File: src/rtl/seq_det_pkg.sv
// Shared types and defaults for the frame scheduler and its serial pattern detector.
package seq_det_pkg;

  typedef enum logic [1:0] {
    ST_IDLE  = 2'd0,
    ST_SHIFT = 2'd1,
    ST_DRAIN = 2'd2,
    ST_DONE  = 2'd3
  } state_t;

  localparam int         DEF_PAT_W   = 3;
  localparam logic [2:0] DEF_PATTERN = 3'b101;

  // Width able to hold the largest possible non-overlapping match count in one frame.
  function automatic int cnt_width(input int frame_len, input int pat_w);
    return $clog2(frame_len / pat_w + 1);
  endfunction

endpackage

File: src/rtl/nonoverlap_pat_det.sv
// Serial non-overlapping pattern detector; match pulse is registered one cycle after the completing bit.
module nonoverlap_pat_det
  import seq_det_pkg::*;
#(
  parameter int               PAT_W   = DEF_PAT_W,
  parameter logic [PAT_W-1:0] PATTERN = DEF_PATTERN
) (
  input  logic clk,
  input  logic rst,
  input  logic clr,
  input  logic en,
  input  logic serin,
  output logic det_out
);

  localparam int FILL_W = $clog2(PAT_W + 1);

  logic [PAT_W-1:0]  hist_q, hist_d;
  logic [FILL_W-1:0] fill_q, fill_d;
  logic              det_q, det_d;

  always_comb begin
    hist_d = hist_q;
    fill_d = fill_q;
    det_d  = 1'b0;
    if (clr) begin
      hist_d = '0;
      fill_d = '0;
    end else if (en) begin
      hist_d = {hist_q[PAT_W-2:0], serin};
      fill_d = (fill_q == FILL_W'(PAT_W)) ? fill_q : fill_q + 1'b1;
      // Emptying the fill count after a hit stops the next match reusing these bits.
      if (fill_d == FILL_W'(PAT_W) && hist_d == PATTERN) begin
        det_d  = 1'b1;
        fill_d = '0;
      end
    end
  end

  always_ff @(posedge clk) begin
    if (rst) begin
      hist_q <= '0;
      fill_q <= '0;
      det_q  <= 1'b0;
    end else begin
      hist_q <= hist_d;
      fill_q <= fill_d;
      det_q  <= det_d;
    end
  end

  assign det_out = det_q;

endmodule

File: src/rtl/seq_det_frame_scheduler.sv
// Round-robin scheduler feeding one channel's latched frame at a time, MSB-first, into a shared detector.
// state | meaning
// IDLE  | waiting for any request; arbitrates and latches the winner's frame
// SHIFT | presenting FRAME_LEN frame bits to the detector
// DRAIN | catching the detector pulse from the final bit
// DONE  | result presented on done/done_ch/match_cnt
module seq_det_frame_scheduler
  import seq_det_pkg::*;
#(
  parameter int               NCH       = 4,
  parameter int               FRAME_LEN = 8,
  parameter int               PAT_W     = DEF_PAT_W,
  parameter logic [PAT_W-1:0] PATTERN   = DEF_PATTERN,
  localparam int              CH_W      = $clog2(NCH),
  localparam int              CNT_W     = cnt_width(FRAME_LEN, PAT_W)
) (
  input  logic                     clk,
  input  logic                     rst,
  input  logic [NCH-1:0]           req,
  input  logic [NCH*FRAME_LEN-1:0] frame_in,
  output logic [NCH-1:0]           ack,
  output logic                     busy,
  output logic [CH_W-1:0]          gnt_ch,
  output logic                     ser_out,
  output logic                     det_out,
  output logic                     done,
  output logic [CH_W-1:0]          done_ch,
  output logic [CNT_W-1:0]         match_cnt
);

  localparam int BC_W = $clog2(FRAME_LEN);

  state_t                 state_q, state_d;
  logic [FRAME_LEN-1:0]   sr_q, sr_d;
  logic [BC_W-1:0]        bit_cnt_q, bit_cnt_d;
  logic [CNT_W-1:0]       run_q, run_d;
  logic [CH_W-1:0]        last_q, last_d;
  logic [CH_W-1:0]        gnt_q, gnt_d;
  logic [NCH-1:0]         ack_q, ack_d;
  logic                   done_q, done_d;
  logic [CH_W-1:0]        done_ch_q, done_ch_d;
  logic [CNT_W-1:0]       match_q, match_d;
  logic                   det_clr, det_en;
  logic [CH_W-1:0]        winner;

  // First set request strictly after prev_ch, wrapping; only meaningful when any request is set.
  function automatic logic [CH_W-1:0] rr_pick(input logic [NCH-1:0] reqs,
                                              input logic [CH_W-1:0] prev_ch);
    logic [CH_W-1:0] pick;
    logic            found;
    int              idx;
    pick  = '0;
    found = 1'b0;
    for (int i = 1; i <= NCH; i++) begin
      idx = (int'(prev_ch) + i) % NCH;
      if (reqs[idx] && !found) begin
        pick  = CH_W'(idx);
        found = 1'b1;
      end
    end
    return pick;
  endfunction

  assign winner = rr_pick(req, last_q);

  always_comb begin
    state_d   = state_q;
    sr_d      = sr_q;
    bit_cnt_d = bit_cnt_q;
    run_d     = run_q;
    last_d    = last_q;
    gnt_d     = gnt_q;
    ack_d     = '0;
    done_d    = 1'b0;
    done_ch_d = done_ch_q;
    match_d   = match_q;
    det_clr   = 1'b0;
    det_en    = 1'b0;

    if (det_out && (state_q == ST_SHIFT || state_q == ST_DRAIN) && run_q != '1)
      run_d = run_q + 1'b1;

    case (state_q)
      ST_IDLE: begin
        if (|req) begin
          state_d   = ST_SHIFT;
          sr_d      = frame_in[winner*FRAME_LEN +: FRAME_LEN];
          gnt_d     = winner;
          last_d    = winner;
          ack_d     = NCH'(1) << winner;
          bit_cnt_d = '0;
          run_d     = '0;
          det_clr   = 1'b1;
        end
      end
      ST_SHIFT: begin
        det_en    = 1'b1;
        sr_d      = {sr_q[FRAME_LEN-2:0], 1'b0};
        bit_cnt_d = bit_cnt_q + 1'b1;
        if (bit_cnt_q == BC_W'(FRAME_LEN - 1))
          state_d = ST_DRAIN;
      end
      ST_DRAIN: begin
        state_d   = ST_DONE;
        done_d    = 1'b1;
        done_ch_d = gnt_q;
        match_d   = run_d;
      end
      ST_DONE: state_d = ST_IDLE;
      default: state_d = ST_IDLE;
    endcase
  end

  always_ff @(posedge clk) begin
    if (rst) begin
      state_q   <= ST_IDLE;
      sr_q      <= '0;
      bit_cnt_q <= '0;
      run_q     <= '0;
      last_q    <= CH_W'(NCH - 1);
      gnt_q     <= '0;
      ack_q     <= '0;
      done_q    <= 1'b0;
      done_ch_q <= '0;
      match_q   <= '0;
    end else begin
      state_q   <= state_d;
      sr_q      <= sr_d;
      bit_cnt_q <= bit_cnt_d;
      run_q     <= run_d;
      last_q    <= last_d;
      gnt_q     <= gnt_d;
      ack_q     <= ack_d;
      done_q    <= done_d;
      done_ch_q <= done_ch_d;
      match_q   <= match_d;
    end
  end

  nonoverlap_pat_det #(
    .PAT_W   (PAT_W),
    .PATTERN (PATTERN)
  ) u_det (
    .clk     (clk),
    .rst     (rst),
    .clr     (det_clr),
    .en      (det_en),
    .serin   (ser_out),
    .det_out (det_out)
  );

  assign ack       = ack_q;
  assign busy      = (state_q != ST_IDLE);
  assign gnt_ch    = gnt_q;
  assign ser_out   = (state_q == ST_SHIFT) & sr_q[FRAME_LEN-1];
  assign done      = done_q;
  assign done_ch   = done_ch_q;
  assign match_cnt = match_q;

endmodule
File: config.mk
export PLATFORM = asap7
export DESIGN_NAME = seq_det_frame_scheduler
export DESIGN_NICKNAME = d
export VERILOG_FILES = /design/src/rtl/seq_det_pkg.sv /design/src/rtl/nonoverlap_pat_det.sv /design/src/rtl/seq_det_frame_scheduler.sv
export SDC_FILE = /design/constraint.sdc
export NUM_CORES = 1
export LEC_CHECK = 0
export ABC_CLOCK_PERIOD_IN_PS = 415
export BUFFER_PORTS_ARGS = -buffer_cell BUFx2_ASAP7_75t_R
export CAP_MARGIN = 20
export CORE_UTILIZATION = 35
export CORNER = WC
export DETAILED_ROUTE_END_ITERATION = 6
export GPL_TIMING_DRIVEN = 0
export PLACE_DENSITY_LB_ADDON = 0.12
export SETUP_SLACK_MARGIN = 5.0
export SYNTH_ARGS = -nofsm -noshare
export SYNTH_HDL_FRONTEND = slang
export SYNTH_SLANG_ARGS = --single-unit
File: constraint.sdc
# times in ps, capacitances in fF
create_clock -name clk -period 415 [get_ports clk]
set_input_delay 103.75 -clock clk [delete_from_list [all_inputs] [get_ports clk]]
set_output_delay 103.75 -clock clk [all_outputs]
set_load 1 [all_outputs]
==> results of run 1 <==
## final cells by class
type,count,area [µm²],area share (%)
clock inverter,1,0.07290,0.2093
inverter,30,1.312,3.767
sequential,33,9.623,27.63
multi-input combinational,147,15.45,44.37
timing repair buffer,58,4.272,12.26
buffer,21,1.677,4.814
tap,64,1.866,5.358
clock buffer,7,0.5540,1.591
## worst reg2reg max path, stage by stage (launching register included)
cell and delay [ps]:
DFFHQNx1 104, BUFx2 46, AOI21x1 23, AO221x1 65
NAND2x2 29, AO221x1 59, AO32x1 49, BUFx2 29
## flip-flops by register name, summed over array words and instances (netlist names)
name / cells
u_det.fill_q: 2
done_ch: 2
u_det.hist_q: 2
match_cnt: 2
done: 1
u_det.det_out: 1
last_q: 2
ack: 4
run_q: 2
bit_cnt_q: 3
gnt_ch: 2
sr_q: 8
state_q: 2
## logic make-up (layout without fill, tap and decap cells)
| family | Yosys count | count (layout) |
|---|---|---|
| AOI/OAI and AO/OA | 71 | 71 |
| DFF | 33 | 33 |
| and+or+nand+nor | 76 | 76 |
| buffers and inverters | 51 | 117 |
## metrics by stage
stage / setup WS, ps / std cells / instance area, µm² / util [%] / hold slack (ps)
2_1_floorplan: 16.42 / 231 / 27.91 / - / 92.72
3_3_place_gp: -50.11 / 344 / 33.34 / 43.58 / 100.9
3_5_place_dp: -49.50 / 344 / 33.34 / 43.58 / 99.76
4_1_cts: 15.37 / 361 / 34.66 / 45.29 / 65.14
5_1_grt: 1.526 / 361 / 34.83 / 45.52 / 63.20
6_report: 12.60 / 361 / 34.83 / 45.52 / 67.55
## worst min path at each step
stage | start | end | slack (ps) | cells past startpoint
finish | rst | bit_cnt_q[1]$_SDFFE_PP0P_ | 68 | 2
global route | rst | bit_cnt_q[1]$_SDFFE_PP0P_ | 63 | 2
CTS | rst | bit_cnt_q[1]$_SDFFE_PP0P_ | 65 | 2
detailed placement | last_q[0]$_SDFFE_PP1P_ | last_q[0]$_SDFFE_PP1P_ | 100 | 1
global placement | last_q[0]$_SDFFE_PP1P_ | last_q[0]$_SDFFE_PP1P_ | 101 | 1
floorplan | last_q[0]$_SDFFE_PP1P_ | last_q[0]$_SDFFE_PP1P_ | 93 | 1
## power by group through the flow
stage | combinational, mW | sequential, mW | clock [mW]
after CTS | 0.0549 | 0.0834 | 0.0415
final | 0.0555 | 0.0835 | 0.0405
after floorplan | 0.0394 | 0.0869 | 0
after global routing | 0.0587 | 0.0837 | 0.0439
after global placement | 0.0509 | 0.0872 | 0
after detailed placement | 0.0509 | 0.0872 | 0
## what timing repair did
| item | in CTS | in global routing |
|---|---|---|
| setup buffers | 9 | 0 |
| hold endpoints to repair | 0 | 0 |
| gates resized for setup | 0 | 5 |
| setup endpoints to repair | 7 | 8 |
| pin swaps | 3 | 5 |
## cell usage after synthesis
| cell | n | share of area (%) |
|---|---|---|
| AND2x2 | 35 | 11 |
| DFFHQNx1 | 33 | 34 |
| INVx1 | 30 | 4.7 |
| AO21x1 | 18 | 5.6 |
| BUFx2 | 18 | 4.7 |
| AO221x1 | 15 | 7.8 |
| NAND2x1 | 10 | 3.1 |
| AND3x1 | 8 | 2.5 |
| NOR2x1 | 8 | 2.5 |
| OA211x2 | 8 | 3.3 |
| AO32x1 | 7 | 2.9 |
| OA21x2 | 7 | 2.6 |
| OAI21x1 | 5 | 2.1 |
| OR3x1 | 5 | 1.6 |
| AOI21x1 | 3 | 1.3 |
| OR2x2 | 3 | 0.94 |
| AO22x1 | 2 | 0.94 |
| AOI221x1 | 2 | 1.5 |
| BUFx3 | 2 | 0.63 |
| OR4x1 | 2 | 0.73 |
| AND2x4 | 1 | 0.52 |
| AND3x2 | 1 | 0.37 |
| AND4x1 | 1 | 0.37 |
| AO222x2 | 1 | 0.63 |
| AOI211x1 | 1 | 0.63 |
| AOI22x1 | 1 | 0.52 |
| BUFx6f | 1 | 0.52 |
| NAND3x1 | 1 | 0.57 |
| OAI22x1 | 1 | 0.52 |
| OR5x1 | 1 | 0.42 |
## layer usage
layer  vias to the layer above  part of all wire (%)
M4                          35                   8.2
M5                           0                   5.8
M1                         930                     -
M2                        1144                    43
M7                           -                     0
M6                           0                     0
M3                         110                    43
==> results.sh, run 1 <==
export IMPL_outcome="completed"
export IMPL_p_per_area_mw_per_mm2=5154
export IMPL_cts_path_max_buffers=2
export IMPL_critical_path_class="reg2reg"
export IMPL_io_pins=52
export IMPL_worst_slew_pin_transition_ps=98.96
export IMPL_layout_common_cells="BUFx2 (78), AND2x2 (34), DFFHQNx1 (33)"
export IMPL_rsz0062_at_grt="no"
export IMPL_critical_path_top_delay_family="compound AO/OA/AOI/OAI gates"
export IMPL_end_kind="register"
export IMPL_syn_avg_cell_area_um2=0.1208
export IMPL_syn_inst=231
export IMPL_grt_pass1_vias=2086
export IMPL_start_kind="register"
export IMPL_start_util_pct=36.47
export IMPL_irDropWorstVdd_mv=1.269
export IMPL_ys_warn_count=1
export IMPL_slew_violations=0
export IMPL_die_y_um=10.93
export IMPL_htreeDepth=2
export IMPL_diodes=0
export IMPL_drt_pass1_iter_count=2
export IMPL_coreArea_um2=76.52
export IMPL_grt_pass1_wl_um=967
export IMPL_tns_ps=0
export IMPL_p_seq_share_pct=46.5
export IMPL_gr_usage_m4_pct=2.758
export IMPL_timing_fmax_ghz=2.485
export IMPL_grt_use_m2_pct=14.75
export IMPL_nets=334
export IMPL_period_needed_ps=402.4
export IMPL_hold_violations=0
export IMPL_arrival_ps=480
export IMPL_p_int_uw=126.3
export IMPL_dr_total_vias=2219
export IMPL_postRouteAntennaNets=0
export IMPL_wl_um=600
export IMPL_clk_pin_slew_worst_paths_ps=47
export IMPL_drc=0
export IMPL_cellLeakagePower_nw=416.7
export IMPL_numCtsBuffers=5
export IMPL_crit_path_end="sr_q[4]$_SDFFE_PP0P_"
export IMPL_drt_iter0_drc=107
export IMPL_area_delta_synth_final_pct=24.82
export IMPL_cts_tree="built"
export IMPL_routed_wl_m4_um=49
export IMPL_drive_above_1_share_pct=48.48
export IMPL_synthAdderAreaFrac_pct=0
export IMPL_power_share_clock_pct=22.6
export IMPL_die_area_um2=119.4
export IMPL_worstReg2RegEnd="sr_q[4]$_SDFFE_PP0P_"
export IMPL_grt_use_m3_pct=10.78
export IMPL_hold_buffers=0
export IMPL_vias_per_cell=6.147
export IMPL_cap_violations=0
export IMPL_dpl_hpwl_um=469.6
export IMPL_critPathBufInv=2
export IMPL_synth_compound_gate_area_share_pct=30.36
export IMPL_gp_congestion=0.5564
export IMPL_fillers=449
export IMPL_period_share_pct=96.96
export IMPL_rows=32
export IMPL_wl_m2_um=259
export IMPL_cp_slowest_cell="DFFHQNx1"
export IMPL_p_sw_share_pct=29.43
export IMPL_critPathMaxFanout=6
export IMPL_cts_sinks=33
export IMPL_startpoint="last_q[0]$_SDFFE_PP1P_"
export IMPL_insertion_delay_ps=76
export IMPL_rr_worst_depth=7
export IMPL_synth_comb_area_leader="compound AO/OA/AOI/OAI gates"
export IMPL_cp_num_cells=7
export IMPL_yosys_area_share_xor_xnor_pct=0
export IMPL_skew_ps=7.291
export IMPL_grt_max_degree=11
export IMPL_slew_headroom_pct=69.07
export IMPL_grt_busiest_layer="M2"
export IMPL_hp_class="in2reg"
export IMPL_fp_dieW_um=10.93
export IMPL_wl_per_cell_um=1.662
export IMPL_ys_types=30
export IMPL_worstPathCellList="BUFx2, AOI21x1, AO221x1, NAND2x2, AO221x1, AO32x1, BUFx2"
export IMPL_r2r_slack_ps=13
export IMPL_wl_m3_um=256
export IMPL_grt_total_usage_pct=6.286
export IMPL_clockRootBuffer="BUFx2"
export IMPL_grt_overflow_total=0
export IMPL_cp_slowest_stage_delay_ps=104
export IMPL_p_sw_uw=52.83
export IMPL_final_common_cell="BUFx2"
export IMPL_r2r_start="last_q[0]$_SDFFE_PP1P_"
export IMPL_ys_seq_area_share_pct=34.48
export IMPL_synth_ff_latch_count=33
export IMPL_cp_data_required_time_ps=492
export IMPL_power_uw=179.5
export IMPL_combPwrFrac_pct=30.9
export IMPL_synth_simple_area_share_pct=24.61
export IMPL_portBuffers=49
export IMPL_setup_violations=0
export IMPL_syn_nets=269
export IMPL_synth_area_um2=27.91
Power figures use the tool's default switching activity.
==> run 2, diff against run 1 <==
CAP_MARGIN = 40   (was 20)
MAX_ROUTING_LAYER = M5   (was default)
TNS_END_PERCENT = 20   (was default)
==> run 2 against run 1 <==
  * Global-route usage grew 1.9 points
  * Routed wire length fell by 0.67%
  * Final cell count did not move
  * Sequential power barely moved
  * Fmax increased by 0.11%
  * Die area unchanged
  * Critical endpoint is now sr_q[6]$_SDFFE_PP0P_
  * Largest cell class unchanged
==> results.sh, run 2 (synthesis results as in run 1) <==
export IMPL_rows=32
export IMPL_nets=334
export IMPL_layout_common_cells="BUFx2 (79), AND2x2 (34), DFFHQNx1 (33)"
export IMPL_wl_um=596
export IMPL_diodes=0
export IMPL_grt_pass1_wl_um=972
export IMPL_p_per_area_mw_per_mm2=5151
export IMPL_drc=0
export IMPL_grt_total_usage_pct=8.165
export IMPL_die_y_um=10.93
export IMPL_rr_worst_depth=8
export IMPL_critPathMaxFanout=3
export IMPL_cp_slowest_stage_delay_ps=104
export IMPL_startpoint="last_q[0]$_SDFFE_PP1P_"
export IMPL_hold_violations=0
export IMPL_cp_num_cells=8
export IMPL_outcome="completed"
export IMPL_start_util_pct=36.47
export IMPL_insertion_delay_ps=76
export IMPL_area_delta_synth_final_pct=24.66
export IMPL_drt_iter0_drc=101
export IMPL_critical_path_class="reg2reg"
export IMPL_dpl_cell_count=344
export IMPL_power_uw=179.2
export IMPL_arrival_ps=483
export IMPL_final_common_cell="BUFx2"
export IMPL_largest_register="sr_q"
export IMPL_htreeDepth=2
export IMPL_gp_congestion=0.5495
export IMPL_place_area_um2=33.34
export IMPL_start_kind="register"
export IMPL_fp_dieW_um=10.93
export IMPL_end_kind="register"
export IMPL_dpl_hpwl_um=469.6
export IMPL_clk_pin_slew_worst_paths_ps=47
export IMPL_drive_above_1_share_pct=48.48
export IMPL_die_area_um2=119.4
export IMPL_cts_sinks=33
export IMPL_cp_data_required_time_ps=496
export IMPL_stdcell_count=361
export IMPL_drt_pass1_iter_count=4
export IMPL_largest_reg_flops=8
export IMPL_wl_per_cell_um=1.651
export IMPL_worstPathCellList="BUFx2, AOI21x1, AOI221x1, BUFx2, AND2x2, OR3x1, AO32x1, BUFx2"
export IMPL_setup_violations=0
export IMPL_slew_headroom_pct=69.29
export IMPL_cap_violations=0
export IMPL_irDropWorstVdd_mv=1.269
export IMPL_cellLeakagePower_nw=415.4
export IMPL_fillers=450
export IMPL_period_needed_ps=402.0
export IMPL_crit_path_end="sr_q[6]$_SDFFE_PP0P_"
export IMPL_r2r_start="last_q[0]$_SDFFE_PP1P_"
export IMPL_worstReg2RegEnd="sr_q[6]$_SDFFE_PP0P_"
export IMPL_cts_tree="built"
export IMPL_critPathBufInv=3
export IMPL_dr_total_vias=2192
export IMPL_coreArea_um2=76.52
export IMPL_skew_ps=7.311
export IMPL_hold_buffers=0
export IMPL_r2r_slack_ps=13
export IMPL_numCtsBuffers=5
export IMPL_period_share_pct=96.86
export IMPL_crit_top_cell="BUFx2"
export IMPL_clockRootBuffer="BUFx2"
export IMPL_vias_per_cell=6.072
export IMPL_rsz0062_at_grt="yes"
export IMPL_cts_path_max_buffers=2
export IMPL_cp_slowest_cell="DFFHQNx1"
export IMPL_grt_overflow_total=0
export IMPL_portBuffers=49
export IMPL_grt_max_degree=11
export IMPL_stdcell_area_um2=34.79
export IMPL_postRouteAntennaNets=0
export IMPL_critical_path_top_delay_family="buffers and inverters"
export IMPL_hp_class="in2reg"
export IMPL_grt_pass1_vias=2073
export IMPL_worst_slew_pin_transition_ps=98.26
export IMPL_timing_fmax_ghz=2.488
export IMPL_slew_violations=0
export IMPL_io_pins=52
==> run 2: cell count changes in the layout (fill, tap and decap cells not counted) <==
| cell | delta |
|---|---|
| BUFx2 | +1 |
| BUFx4f | -1 |
==> run 2: through the flow <==
step	hold WS (ps)	setup TNS [ps]	worst slack, ps	util (%)
CTS	65.14	0	15.33	45.29
global route	63.24	-0.7139	-0.5961	45.46
finish	67.61	0	13.05	45.46
global placement	100.9	-421.0	-50.15	43.58
floorplan	92.72	0	16.42	-
detailed placement	99.77	-412.3	-49.54	43.58
==> run 2: how the worst min path moves through the flow <==
stage / cells after the start / end / start / slack, ps
3_3_place_gp: 1 / last_q[0]$_SDFFE_PP1P_ / last_q[0]$_SDFFE_PP1P_ / 101
2_1_floorplan: 1 / last_q[0]$_SDFFE_PP1P_ / last_q[0]$_SDFFE_PP1P_ / 93
3_5_place_dp: 1 / last_q[0]$_SDFFE_PP1P_ / last_q[0]$_SDFFE_PP1P_ / 100
4_1_cts: 2 / bit_cnt_q[1]$_SDFFE_PP0P_ / rst / 65
5_1_grt: 2 / bit_cnt_q[1]$_SDFFE_PP0P_ / rst / 63
6_report: 2 / bit_cnt_q[1]$_SDFFE_PP0P_ / rst / 68
==> run 2: routing by layer <==
layer,global-route usage (%),vias to the layer above,wire [µm]
M3,11.03,119,260
M6,-,0,0
M5,2.415,0,30
M7,-,-,0
M4,2.193,35,41
M1,-,930,-
M2,15.20,1108,264
==> run 2: repair_timing <==
item                                   CTS  global route
gates resized for setup                  0             3
setup buffers                            9             0
endpoints found under the hold margin    0             0
pin swaps                                3             4
setup endpoints to repair                7             8
==> run 2: layout make-up <==
class / count / area [µm²] / area share, %
inverters: 30 / 1.312 / 3.772
clock inverters: 1 / 0.07290 / 0.2096
plain buffers: 21 / 1.648 / 4.736
flip-flops and latches: 33 / 9.623 / 27.66
multi-input cells: 147 / 15.45 / 44.43
repair buffers: 58 / 4.257 / 12.24
clock buffers: 7 / 0.5540 / 1.593
well taps: 64 / 1.866 / 5.365
==> run 2: report_power, final <==
| group | switching [mW] | internal (mW) | leakage [nW] | total [mW] |
|---|---|---|---|---|
| Clock | 0.0249 | 0.0157 | 8.60 | 0.0405 |
| Sequential | 0.00245 | 0.0810 | 88.7 | 0.0835 |
| Combinational | 0.0254 | 0.0294 | 318 | 0.0552 |
| Total | 0.0527 | 0.126 | 415 | 0.179 |
